$ cat src/rtl/leds_racer_race_ctrl.sv
// Race controller for the LED racer game. It runs the idle/countdown/race/finish flow and
// hands position snapshots to the LED frame streamer over a req/ack handshake.
module leds_racer_race_ctrl #(
    parameter int MAX_POS      = 109,
    parameter int COUNT_CYCLES = 50000000,
    localparam int PW          = $clog2(MAX_POS + 1)
) (
    input  logic          clk,
    input  logic          rst_n,
    input  logic [3:0]    press,
    input  logic          force_reset,
    input  logic          frame_ack,
    output logic          frame_req,
    output logic [PW-1:0] pos_blue,
    output logic [PW-1:0] pos_red,
    output logic [PW-1:0] pos_green,
    output logic [PW-1:0] pos_yellow,
    output logic [1:0]    game_state,
    output logic [1:0]    winner,
    output logic          winner_valid
);

    localparam int CW = (COUNT_CYCLES > 1) ? $clog2(COUNT_CYCLES) : 1;

    typedef enum logic [1:0] {
        IDLE      = 2'd0,
        COUNTDOWN = 2'd1,
        RACE      = 2'd2,
        FINISH    = 2'd3
    } state_t;

    state_t          state_q, state_d;
    logic [CW-1:0]   cnt_q, cnt_d;
    logic [PW-1:0]   pos_q [4];
    logic [PW-1:0]   pos_d [4];
    logic [1:0]      win_q, win_d;
    logic            win_valid_q, win_valid_d;
    logic            dirty_q;
    logic            changed;
    logic            arrived;
    logic            snap;

    logic [PW-1:0]   snap_pos_q [4];
    logic [1:0]      snap_state_q;
    logic [1:0]      snap_win_q;
    logic            snap_win_valid_q;

    always_comb begin
        state_d     = state_q;
        cnt_d       = cnt_q;
        win_d       = win_q;
        win_valid_d = win_valid_q;
        arrived     = 1'b0;
        for (int i = 0; i < 4; i++) pos_d[i] = pos_q[i];

        if (force_reset) begin
            state_d     = IDLE;
            cnt_d       = '0;
            win_d       = 2'd0;
            win_valid_d = 1'b0;
            for (int i = 0; i < 4; i++) pos_d[i] = '0;
        end else begin
            unique case (state_q)
                IDLE: begin
                    if (|press) begin
                        state_d = COUNTDOWN;
                        cnt_d   = CW'(COUNT_CYCLES - 1);
                    end
                end
                COUNTDOWN: begin
                    if (cnt_q == '0) state_d = RACE;
                    else             cnt_d   = cnt_q - 1'b1;
                end
                RACE: begin
                    for (int i = 0; i < 4; i++) begin
                        if (press[i] && (pos_q[i] != PW'(MAX_POS))) pos_d[i] = pos_q[i] + 1'b1;
                    end
                    // Scan from yellow down so the lowest arriving index is the one kept.
                    for (int i = 3; i >= 0; i--) begin
                        if (pos_d[i] == PW'(MAX_POS)) begin
                            arrived = 1'b1;
                            win_d   = 2'(i);
                        end
                    end
                    if (arrived) begin
                        state_d     = FINISH;
                        win_valid_d = 1'b1;
                    end
                end
                FINISH: begin
                    state_d = FINISH;
                end
                default: begin
                    state_d = IDLE;
                end
            endcase
        end

        changed = force_reset || (state_d != state_q) || (win_d != win_q) ||
                  (win_valid_d != win_valid_q);
        for (int i = 0; i < 4; i++) begin
            if (pos_d[i] != pos_q[i]) changed = 1'b1;
        end
    end

    assign snap = !frame_req && dirty_q;

    always_ff @(posedge clk or negedge rst_n) begin
        if (!rst_n) begin
            state_q          <= IDLE;
            cnt_q            <= '0;
            win_q            <= 2'd0;
            win_valid_q      <= 1'b0;
            dirty_q          <= 1'b1;
            frame_req        <= 1'b0;
            snap_state_q     <= 2'd0;
            snap_win_q       <= 2'd0;
            snap_win_valid_q <= 1'b0;
            for (int i = 0; i < 4; i++) begin
                pos_q[i]      <= '0;
                snap_pos_q[i] <= '0;
            end
        end else begin
            state_q     <= state_d;
            cnt_q       <= cnt_d;
            win_q       <= win_d;
            win_valid_q <= win_valid_d;
            for (int i = 0; i < 4; i++) pos_q[i] <= pos_d[i];

            // A change on a snapshot edge keeps dirty set, so a follow-up frame is requested.
            if (changed)   dirty_q <= 1'b1;
            else if (snap) dirty_q <= 1'b0;

            if (snap) begin
                frame_req        <= 1'b1;
                snap_state_q     <= state_q;
                snap_win_q       <= win_q;
                snap_win_valid_q <= win_valid_q;
                for (int i = 0; i < 4; i++) snap_pos_q[i] <= pos_q[i];
            end else if (frame_req && frame_ack) begin
                frame_req <= 1'b0;
            end
        end
    end

    assign pos_blue     = snap_pos_q[0];
    assign pos_red      = snap_pos_q[1];
    assign pos_green    = snap_pos_q[2];
    assign pos_yellow   = snap_pos_q[3];
    assign game_state   = snap_state_q;
    assign winner       = snap_win_q;
    assign winner_valid = snap_win_valid_q;

endmodule

$ cat config.mk
export PLATFORM = ihp-sg13g2
export DESIGN_NAME = leds_racer_race_ctrl
export DESIGN_NICKNAME = d
export VERILOG_FILES = /design/src/rtl/leds_racer_race_ctrl.sv
export SDC_FILE = /design/constraint.sdc
export NUM_CORES = 1
export LEC_CHECK = 0
export ABC_CLOCK_PERIOD_IN_PS = 2750
export BUFFER_PORTS_ARGS = -buffer_cell sg13g2_buf_2
export CAP_MARGIN = 20
export CELL_PAD_IN_SITES_DETAIL_PLACEMENT = 0
export CELL_PAD_IN_SITES_GLOBAL_PLACEMENT = 1
export CORE_MARGIN = 20
export CORE_UTILIZATION = 41
export CTS_BUF_LIST = sg13g2_buf_8
export DETAILED_ROUTE_END_ITERATION = 8
export GPL_ROUTABILITY_DRIVEN = 0
export HOLD_SLACK_MARGIN = 0.1
export PLACE_DENSITY = 0.7
export SLEW_MARGIN = 20
export SYNTH_ARGS = -nofsm -noshare
export SYNTH_HDL_FRONTEND = slang
export SYNTH_SLANG_ARGS = --single-unit
$ cat constraint.sdc
create_clock -name clk -period 2.75 [get_ports clk]
set_input_delay 0.55 -clock clk [delete_from_list [all_inputs] [get_ports clk]]
set_output_delay 0.55 -clock clk [all_outputs]
set_load 0.02 [all_outputs]
-- Word-level counts from Yosys, hierarchy flattened
Index checks and enable logic that the tools add are counted.
- add/subtract/negate cells: 5
- equal/unequal tests: 20
- multiplexer cells: 46
- reduce and logical (&&, ||, !) cells: 17
- operators by type and width (kind ; number):
    7-bit two-way mux ; 12
    26-bit two-way mux ; 3
    28-bit two-way mux ; 2
    26-bit one-hot mux with 2 select lines ; 1
    7-bit by 1-bit adder with 7-bit output (second input constant) ; 4
    7-bit == test (second input constant) ; 4
    7-bit != test ; 4
    7-bit != test (second input constant) ; 4
    26-bit logical NOT ; 1
    26-bit by 1-bit subtractor with 26-bit output (second input constant) ; 1
    2-bit two-way mux ; 10
    1-bit two-way mux ; 17
    2-bit one-hot mux with 4 select lines ; 1
    1-bit logical AND ; 6
    3-bit != test (second input constant) ; 2
    2-bit == test (second input constant) ; 2
    2-bit != test ; 2
    2-bit nonzero test ; 2
    4-bit OR reduction ; 1
    1-bit logical OR ; 3
    3-bit AND reduction ; 1
    3-bit nonzero test ; 1
    2-bit by 1-bit == test with 1-bit output (second input constant) ; 1
    2-bit logical NOT ; 1
    2 further kinds ; 2
- flip-flop bits (word level): 94
- output and inout port bits: 34
- logic and storage cells: 105

-- Logic depth before layout (Yosys ltp)
Gate-level depths: netlist of run 1.
- depth in word-level cells: 24
- gate-level depth with buffers: 8
- gate-level depth less buffers: 5

-- Worst setup path after synthesis of run 1
OpenSTA, ideal clock, no wires.
- kind: input to register
- from: in press[3]
- to: reg dirty_q
- library setup time: 139 ps
- arrival: 1284 ps
- setup slack: 1328 ps
- cell stages on the path: 5
- path buffers: 0
- cells stage by stage: nor4_1 nor3_2 nor2_2 nand4_1 nor4_1
- cells in the longest elaborated chain, start to end: 23
- elaborated cells between the ends (all ways): 40
- RTL lines (what ; RTL line ; text):
    from (decl) ; 10 ; input logic [3:0] press,
    1-bit logical AND ; 76 ; if (press[i] && (pos_q[i] != PW'(MAX_POS))) pos_d[i] = pos_q[i] + 1'b1;
    7-bit two-way mux ; 76 ;
    7-bit two-way mux ; 63 ; unique case (state_q)
    7-bit two-way mux ; 56 ; if (force_reset) begin
    7-bit == test ; 80 ; if (pos_d[i] == PW'(MAX_POS)) begin
    1-bit two-way mux (4 in series) ; 80 ;
    1-bit two-way mux ; 63 ;
    1-bit two-way mux ; 56 ;
    2-bit two-way mux ; 85 ; if (arrived) begin
    2-bit one-hot mux with 4 select lines ; 63 ;
    2-bit two-way mux ; 56 ;
    2-bit != test ; 99 ; changed = force_reset || (state_d != state_q) || (win_d != win_q) ||
    1-bit logical OR (3 in series) ; 99 ;
    1-bit two-way mux (3 in series) ; 102 ; if (pos_d[i] != pos_q[i]) changed = 1'b1;
    1-bit two-way mux * ; 102 ;
    1-bit two-way mux or 2-bit nonzero test (tied branches) ; n/a ;
    to (signal assigned) ; 114 ; dirty_q <= 1'b1;
    to (signal assigned) ; 131 ; if (changed) dirty_q <= 1'b1;
    to (signal assigned) ; 132 ; else if (snap) dirty_q <= 1'b0;
    to (decl) ; 38 ; logic dirty_q;
Mark *: on every way between the ends. The rest lies on a longest branch, timed or not. The select of a mux whose other input is x is not followed.
A chain may end at the register's enable or synchronous reset.

-- Final worst setup path of run 1
- from: reg cnt_q[16]
- to: reg cnt_q[3]
- cells in the longest elaborated chain, start to end: 3
- RTL lines (what ; RTL line ; text):
    from (decl) ; 33 ; logic [CW-1:0] cnt_q, cnt_d;
    from (signal assigned) ; 125 ; cnt_q <= cnt_d;
    26-bit logical NOT ; 71 ; if (cnt_q == '0) state_d = RACE;
    3-bit != test (no line) ; n/a ;
    3-bit AND reduction (no line) ; n/a ;
No other way between the ends.

==> reports/qor.yml, run 1 <==
tap_cells: 0
drc: 0
skew_ps: 6.69
worst_path_most_repeated_cell: "buf_1"
worst_ep_arrival_time_ps: 1730
crit_chain: "nor4_2 -> and4_1 -> a21oi_2 -> buf_1 -> buf_1 -> a21oi_1 -> a221oi_1"
power.share.sequential_pct: 65.7
port_buffers: 41
grt_max_degree: 17
r2r_slack_ps: 1120
postSynthCellCount: 476
fp.dieH_um: 186
cp-start-kind: "flop"
fmax_mhz: 614
synth_top_area_share_pct: 52.4
violations: "fanout limit"
period_minus_slack_ps: 1630
worst-path-max-fanout: 8
drt_wl_total_um: 15100
crit_type: "reg2reg"
cts_max_level: 4
maxSlewViolCount: 0
ir_drop_v: 0.00238
cts_sinks: 94
multi_input_area_mm2: 0.00368
track_usage_pct: 6.09
numCtsBuffers: 17
powerDensity_mw_per_mm2: 311
area_delta_synth_final_pct: 7.42
reg2reg_from: "cnt_q[16]$_DFFE_PN0P_"
overflow: 0
tns_ps: 0
cp-endpoint: "cnt_q[3]$_DFFE_PN0P_"
pwr-share-comb_pct: 7.5
cts_tree: "built"
clk_latency_ps: 230
setup_ws_ps: 1120
clock_path_buffers: 2
avgSynthCellArea_um2: 18.4
path_clk_slew_ps: 30
grt_pass1_wl_um: 24300
placementRows: 38
grt_pass1_vias: 3745
hold_viol_final: 0
p_sw_share_pct: 17.0
pin_count: 42
wl_per_cell_um: 28.0
ys_types: 36
reg2reg_to: "cnt_q[3]$_DFFE_PN0P_"
rsz0062_at_grt: "no"
power_leakage_nw: 764
required_ps: 2850
yosysSeqAreaShare_pct: 52.4
status: "complete, but fails checks"
vias: 3597
synthFlopType: "dfrbpq_1"
ant_nets: 0
cp_slowest_cell: "and4_1"
yosysWarningCount: 1
fp.coreArea_mm2: 0.0210
synthTopCellsByArea: "dfrbpq_1 (52%), mux2_1 (7.0%), nor2_1 (3.6%), nor3_1 (3.2%), xor2_1 (3.0%)"
start_util_pct: 41.9
dr.pass1.iters: 4
ys_seq_elements: 94
hold_buffers: 0
via_per_inst: 6.67
drv_fanout: 1
synth.largest_area_cell: "dfrbpq_1"
slew_headroom_pct: 86.4
layout.nets: 547
post-route-util_pct: 45.0
antenna_cells: 0
worst_slew_pin_slew_ps: 340
power_mw: 2.94
hpwl_um: 11500
p_clk_share_pct: 26.8
cts.repair.resized: 0
max-cap-violations: 0
syn-num-nets: 484
chipWidth_um: 186
final.period_utilization_pct: 59.2
cpPeakStageDelay_ps: 320
setup_viol: 0
switchingPower_uw: 500
antenna_found_initial: 0
drive_gt1_share_pct: 13.4
reg2regPathDepth: 7
critPathLaunch: "cnt_q[16]$_DFFE_PN0P_"
cts-root-buf: "buf_8"
end_kind: "flop"
internal_power_mw: 2.44
drt_iter0_drc: 191
fillers: 1239
dieArea_mm2: 0.0347
postCtsSetupRepairBufs: 0
pre_cts_ws_ps: 972
synth_area_mm2: 0.00878
seqCellArea_mm2: 0.00460
holdCritPathClass: "reg2reg"
kinds of logic after synthesis:
kind of cell              share of synthesized area (%)
and+or+nand+nor                                    23.8
DFF                                                52.4
AOI/OAI and AO/OA                                  7.13
buffers and inverters                              5.60
muxes                                              7.03
xor gates and xnor gates                           3.97
synth_stat cells (all sizes together) (12+ instances only):
cell type,instances
mux2,34
nand2b,12
xor2,18
nor2,45
buf,36
nor3,34
a21oi,29
nand2,21
o21ai,20
nand3,16
nand4,14
nor4,14
inv,14
dfrbpq,94
layout make-up:
class / instances / share of cell area, %
flip-flops and latches: 94 / 48.8
multi-input cells: 332 / 39.1
repair buffers: 80 / 6.94
clock buffers: 17 / 4.25
inverters: 14 / 0.808
clock inverters: 2 / 0.115
placed cells by master, fill, tap and decap left out, types with 11 or more instances in the layout:
cell type / netlist / final
a21oi_1: 27 / 27
and2_1: 11 / 11
buf_1: 16 / 39
buf_2: 9 / 41
buf_8: 3 / 17
dfrbpq_1: 94 / 94
inv_1: 14 / 16
mux2_1: 34 / 34
nand2_1: 21 / 21
nand2b_1: 12 / 12
nand3_1: 16 / 16
nand4_1: 14 / 14
nor2_1: 43 / 43
nor3_1: 31 / 31
o21ai_1: 20 / 20
xor2_1: 18 / 18
state kept, by name, summed over array words and instances (netlist names):
name / count
state_q: 2
frame_req: 1
cnt_q: 26
pos_blue: 7
pos_q: 28
pos_red: 7
win_valid_q: 1
pos_yellow: 7
pos_green: 7
winner: 2
win_q: 2
winner_valid: 1
game_state: 2
dirty_q: 1
metal layers:
layer / global-route usage (%) / wire length, um / share of wire, % / up-vias
Metal5: 0 / 0 / 0 / -
Metal4: 0.0656 / 224 / 1.5 / 0
Metal3: 9.60 / 6720 / 45 / 44
Metal2: 15.4 / 8140 / 54 / 1670
Metal1: - / - / - / 1883
stage by stage:
step	cells	area, um^2	hold WS, ps
2_1_floorplan	476	8780	262
5_1_grt	539	9430	307
3_5_place_dp	520	9020	282
6_report	539	9430	290
3_3_place_gp	520	9020	280
4_1_cts	539	9430	290
power groups by stage:
stage	clock [mW]	combinational (mW)	sequential, mW
floorplan	0	0.179	1.94
global placement	0	0.217	1.94
detailed placement	0	0.221	1.95
CTS	0.805	0.221	1.93
global route	0.856	0.244	1.93
finish	0.787	0.221	1.93
worst min-delay path by stage:
| stage | slack [ps] | to | depth (start not counted) | start |
|---|---|---|---|---|
| after floorplan | 260 | win_valid_q$_DFF_PN0_ | 2 | win_valid_q$_DFF_PN0_ |
| after detailed placement | 280 | win_q[1]$_DFF_PN0_ | 2 | win_q[1]$_DFF_PN0_ |
| after CTS | 290 | win_q[1]$_DFF_PN0_ | 2 | win_q[1]$_DFF_PN0_ |
| after global routing | 310 | win_q[1]$_DFF_PN0_ | 2 | win_q[1]$_DFF_PN0_ |
| after global placement | 280 | win_q[1]$_DFF_PN0_ | 2 | win_q[1]$_DFF_PN0_ |
| final | 290 | win_q[1]$_DFF_PN0_ | 2 | win_q[1]$_DFF_PN0_ |
critical path, delay by kind of cell, from the launching register on:
family	cells	cell delay (ps)
buffers and inverters	2	360
AO/OA/AOI/OAI	3	340
flip-flops	1	220
AND/OR/NAND/NOR	2	590
Power figures use the tool's default switching activity.
==> run 2, diff against run 1 <==
--- a/config.mk
+++ b/config.mk
@@ -5,7 +5,7 @@
 export SDC_FILE = /design/constraint.sdc
 export NUM_CORES = 1
 export LEC_CHECK = 0
-export ABC_CLOCK_PERIOD_IN_PS = 2750
+export ABC_CLOCK_PERIOD_IN_PS = 1420
 export BUFFER_PORTS_ARGS = -buffer_cell sg13g2_buf_2
 export CAP_MARGIN = 20
 export CELL_PAD_IN_SITES_DETAIL_PLACEMENT = 0
@@ -16,7 +16,7 @@
 export DETAILED_ROUTE_END_ITERATION = 8
 export GPL_ROUTABILITY_DRIVEN = 0
 export HOLD_SLACK_MARGIN = 0.1
-export PLACE_DENSITY = 0.7
+export PLACE_DENSITY = 0.73
 export SLEW_MARGIN = 20
 export SYNTH_ARGS = -nofsm -noshare
 export SYNTH_HDL_FRONTEND = slang
==> constraint.sdc (replaced) <==
create_clock -name clk -period 1.42 [get_ports clk]
set_input_delay 0.284 -clock clk [delete_from_list [all_inputs] [get_ports clk]]
set_output_delay 0.284 -clock clk [all_outputs]
set_load 0.02 [all_outputs]
==> reports/qor.yml, run 2 (synthesis results as in run 1) <==
hold_buffers: 0
worst_slew_pin_slew_ps: 333
critPathLaunch: "cnt_q[9]$_DFFE_PN0P_"
chipWidth_um: 186
crit_type: "reg2reg"
power_leakage_nw: 748
cp_slowest_cell: "and4_2"
antenna_found_initial: 0
dieArea_mm2: 0.0347
grt_max_degree: 17
final_cell_mix: "dfrbpq_1 (94), buf_1 (58), buf_2 (48)"
ant_nets: 0
maxSlewViolCount: 0
port_buffers: 41
fmax_mhz: 750
period_minus_slack_ps: 1330
cts_tree: "built"
drive_gt1_share_pct: 14.9
drt_wl_total_um: 15300
hp-start: "frame_ack"
pin_count: 42
setup_viol: 0
reg2reg_from: "cnt_q[9]$_DFFE_PN0P_"
area_delta_synth_final_pct: 10.8
numCtsBuffers: 17
start_util_pct: 41.9
required_ps: 1510
tap_cells: 0
grt_pass1_vias: 3866
dr.pass1.iters: 4
top_regs: "pos_q (28), cnt_q (26)"
via_per_inst: 6.36
ir_drop_v: 0.0146
worst-path-max-fanout: 8
vias: 3628
tns_ps: 0
violations: "fanout limit"
placementRows: 38
drt_iter0_drc: 155
clk_latency_ps: 230
cts-root-buf: "buf_8"
cts_max_level: 4
slew_headroom_pct: 86.7
antenna_cells: 0
grt_pass1_wl_um: 24500
track_usage_pct: 6.15
final_area_mm2: 0.00973
placed_cell_area_mm2: 0.00931
cpPeakStageDelay_ps: 290
fp.dieH_um: 186
final.period_utilization_pct: 93.9
wl_per_cell_um: 26.9
drv_fanout: 1
max-cap-violations: 0
overflow: 0
cts_sinks: 94
status: "complete, but fails checks"
drc: 0
cp-start-kind: "flop"
powerDensity_mw_per_mm2: 589
skew_ps: 3.66
worst_ep_arrival_time_ps: 1430
rsz0062_at_grt: "no"
end_kind: "flop"
holdCritPathClass: "in2reg"
largest_reg_flops: 28
layout.nets: 578
final_common_cell: "dfrbpq_1"
path_clk_slew_ps: 30
hpwl_um: 11800
crit_chain: "nor4_2 -> and4_2 -> a21oi_2 -> buf_4 -> o21ai_1 -> a221oi_1"
clock_path_buffers: 2
postCtsSetupRepairBufs: 0
hold_viol_final: 0
regMostFlops: "pos_q"
fp.coreArea_mm2: 0.0210
## run 2: changes by cell type in the layout (fill, tap and decap cells not counted), sizes merged
cell | before | now
buf | 97 | 128
## run 2: area by class of cell
type / instances / area [um^2]
clock buffers: 17 / 401
multi-input cells: 332 / 3690
inverters: 14 / 76.2
repair buffers: 111 / 947
clock inverters: 2 / 10.9
fillers: 1242 / 11200
flip-flops and latches: 94 / 4600
## run 2: what timing repair did
item,in CTS,in global routing
endpoints found under the setup margin,0,6
hold endpoints to repair,0,0
gates resized for setup,0,1
## run 2: final timing paths
path                                                to  slack (ps)  depth (start not counted)
worst max-delay path             cnt_q[14]$_DFFE_PN0P_          90                          6
worst min-delay path             frame_req$_DFFE_PN0P_         190                          2
worst max register to register   cnt_q[14]$_DFFE_PN0P_          90                          6
worst min register to register      win_q[1]$_DFF_PN0_         300                          2
max in group asynchronous       pos_red[5]$_DFFE_PN0P_         660                          4
min in group asynchronous         cnt_q[8]$_DFFE_PN0P_         440                          2
## run 2: stage by stage
| stage | std cells | total power, mW | hold slack, ps | setup WS (ps) | util [%] |
|---|---|---|---|---|---|
| 3_3_place_gp | 551 | 4.23 | 282 | 95.1 | 44.4 |
| 2_1_floorplan | 476 | 4.10 | 262 | 233 | - |
| 6_report | 570 | 5.73 | 193 | 87.2 | 46.4 |
| 3_5_place_dp | 551 | 4.24 | 288 | 73.4 | 44.4 |
| 4_1_cts | 570 | 5.77 | 176 | 62.1 | 46.4 |
| 5_1_grt | 570 | 5.92 | 173 | 6.82 | 46.4 |
## run 2: power by group
| group | internal, mW | total [mW] | switching [mW] |
|---|---|---|---|
| logic | 0.201 | 0.483 | 0.282 |
| registers | 3.67 | 3.72 | 0.0495 |
| clock network | 0.876 | 1.53 | 0.651 |
| total | 4.75 | 5.73 | 0.982 |
## run 2: metal layers
metal	track usage, %	routed length, um
Metal4	0	198
Metal3	9.74	6790
Metal5	0	0
Metal2	15.5	8320
## run 2: critical path: cells and delay by family (launching register included)
kind	cells	cell delay (ps)
AND/OR/NAND/NOR	2	510
AO/OA/AOI/OAI	3	340
flip-flops	1	210
buffers and inverters	1	140
==> run 3, diff against run 2 <==
--- a/config.mk
+++ b/config.mk
@@ -10,6 +10,7 @@
 export CAP_MARGIN = 20
 export CELL_PAD_IN_SITES_DETAIL_PLACEMENT = 0
 export CELL_PAD_IN_SITES_GLOBAL_PLACEMENT = 1
+export CORE_ASPECT_RATIO = 1.1
 export CORE_MARGIN = 20
 export CORE_UTILIZATION = 41
 export CTS_BUF_LIST = sg13g2_buf_8
==> reports/qor.yml, run 3 (synthesis results as in run 1) <==
drc: 0
worst_ep_arrival_time_ps: 1430
hold_buffers: 0
period_minus_slack_ps: 1330
wl_metal4_um: 296
pre_cts_ws_ps: 51.2
dr.pass1.iters: 4
layout.nets: 576
pin_count: 42
drive_gt1_share_pct: 14.8
violations: "fanout limit"
chipWidth_um: 180
final_cell_mix: "dfrbpq_1 (94), buf_1 (60), buf_2 (48)"
antenna_cells: 0
start_util_pct: 42.8
fmax_mhz: 752
placementRows: 39
clock_path_buffers: 2
worst-path-max-fanout: 7
track_usage_pct: 6.22
ant_nets: 0
numCtsBuffers: 17
drt_iter0_drc: 131
fp.dieH_um: 193
final_common_cell: "dfrbpq_1"
end_kind: "flop"
top_regs: "pos_q (28), cnt_q (26)"
antenna_found_initial: 0
tns_ps: 0
via_per_inst: 6.51
wl_per_cell_um: 27.0
worst_slew_pin_slew_ps: 311
wl_metal3_um: 6850
path_clk_slew_ps: 30
cp-start-kind: "flop"
p_clk_share_pct: 26.5
internal_power_mw: 4.74
setup_viol: 0
pwr-share-comb_pct: 8.3
overflow: 0
wl_metal2_um: 8220
hpwl_um: 11900
grt_pass1_wl_um: 24800
grt_max_degree: 17
cpPeakStageDelay_ps: 280
cts_tree: "built"
setup_ws_ps: 90.3
crit_type: "reg2reg"
required_ps: 1520
area_delta_synth_final_pct: 10.4
maxSlewViolCount: 0
fp.coreArea_mm2: 0.0205
p_sw_share_pct: 17.0
final.period_utilization_pct: 93.6
rsz0062_at_grt: "yes"
grt_pass1_vias: 3831
clk_latency_ps: 230
powerDensity_mw_per_mm2: 590
tap_cells: 0
regMostFlops: "pos_q"
switchingPower_uw: 974
hold_viol_final: 0
status: "complete, but fails checks"
power_leakage_nw: 721
holdCritPathClass: "in2reg"
dieArea_mm2: 0.0347
drt_wl_total_um: 15400
vias: 3700
drv_fanout: 1
cts_max_level: 4
cts_sinks: 94
reg2regPathDepth: 6
crit_chain: "nor4_2 -> and4_2 -> a21oi_2 -> buf_1 -> o21ai_1 -> a221oi_1"
skew_ps: 3.29
min_path_cells: 2
largest_reg_flops: 28
fillers: 1196
max-cap-violations: 0
cts-root-buf: "buf_8"
power.share.sequential_pct: 65.2
fin_cells: 568
port_buffers: 41
ir_drop_v: 0.00977
slew_headroom_pct: 87.6
dp.cells: 548
cp_slowest_cell: "and4_2"
==> run 3: path summary, 6_finish.rpt <==
kind / startpoint / end / slack, ps
max in group asynchronous: rst_n / pos_blue[6]$_DFFE_PN0P_ / 660
hold / removal: frame_ack / frame_req$_DFFE_PN0P_ / 190
setup reg to reg: cnt_q[9]$_DFFE_PN0P_ / cnt_q[14]$_DFFE_PN0P_ / 90
min in group asynchronous: rst_n / cnt_q[1]$_DFFE_PN0P_ / 300
setup / recovery: cnt_q[9]$_DFFE_PN0P_ / cnt_q[14]$_DFFE_PN0P_ / 90
hold reg to reg: win_q[1]$_DFF_PN0_ / win_q[1]$_DFF_PN0_ / 290
==> run 3: power by group through the flow <==
stage	sequential, mW	clock [mW]	combinational (mW)
after floorplan	3.75	0	0.347
after global placement	3.75	0	0.467
after detailed placement	3.76	0	0.470
after CTS	3.72	1.56	0.472
after global routing	3.73	1.66	0.523
final	3.72	1.52	0.475
==> run 3: layout make-up <==
class	count	area [um^2]	share of cell area, %
clock inverter	2	10.9	0.112
timing repair buffer	109	894	9.23
multi-input combinational	332	3700	38.2
sequential	94	4600	47.5
inverter	14	76.2	0.787
clock buffer	17	401	4.14
==> run 3: layer usage <==
metal   global-route usage [%]  part of all wire, %  vias to the layer above
Metal4                  0.0522                  1.9                        0
Metal3                    9.95                   45                       51
Metal1                       -                    -                     1947
Metal2                    15.5                   54                     1702
Metal5                       0                    0                        -
==> run 3: what timing repair did <==
action                                  4_1_cts  5_1_grt
endpoints found under the setup margin        0       16
gates resized for setup                       0        4
setup buffers                                 0        1
==> run 3: stage by stage <==
| stage | utilization, % | instance area (um^2) | hold WS, ps | power (mW) |
|---|---|---|---|---|
| final | 47.2 | 9690 | 190 | 5.72 |
| after global routing | 47.2 | 9690 | 164 | 5.91 |
| after floorplan | - | 8780 | 262 | 4.10 |
| after CTS | 47.1 | 9660 | 174 | 5.76 |
| after detailed placement | 45.1 | 9250 | 289 | 4.23 |
| after global placement | 45.1 | 9250 | 284 | 4.22 |
==> run 3: worst max-delay path, delay by kind of cell (launching register included) <==
family                 cells  cell delay (ps)
buffers and inverters      1              140
and+or+nand+nor            2              490
DFF                        1              220
AOI/OAI and AO/OA          3              350
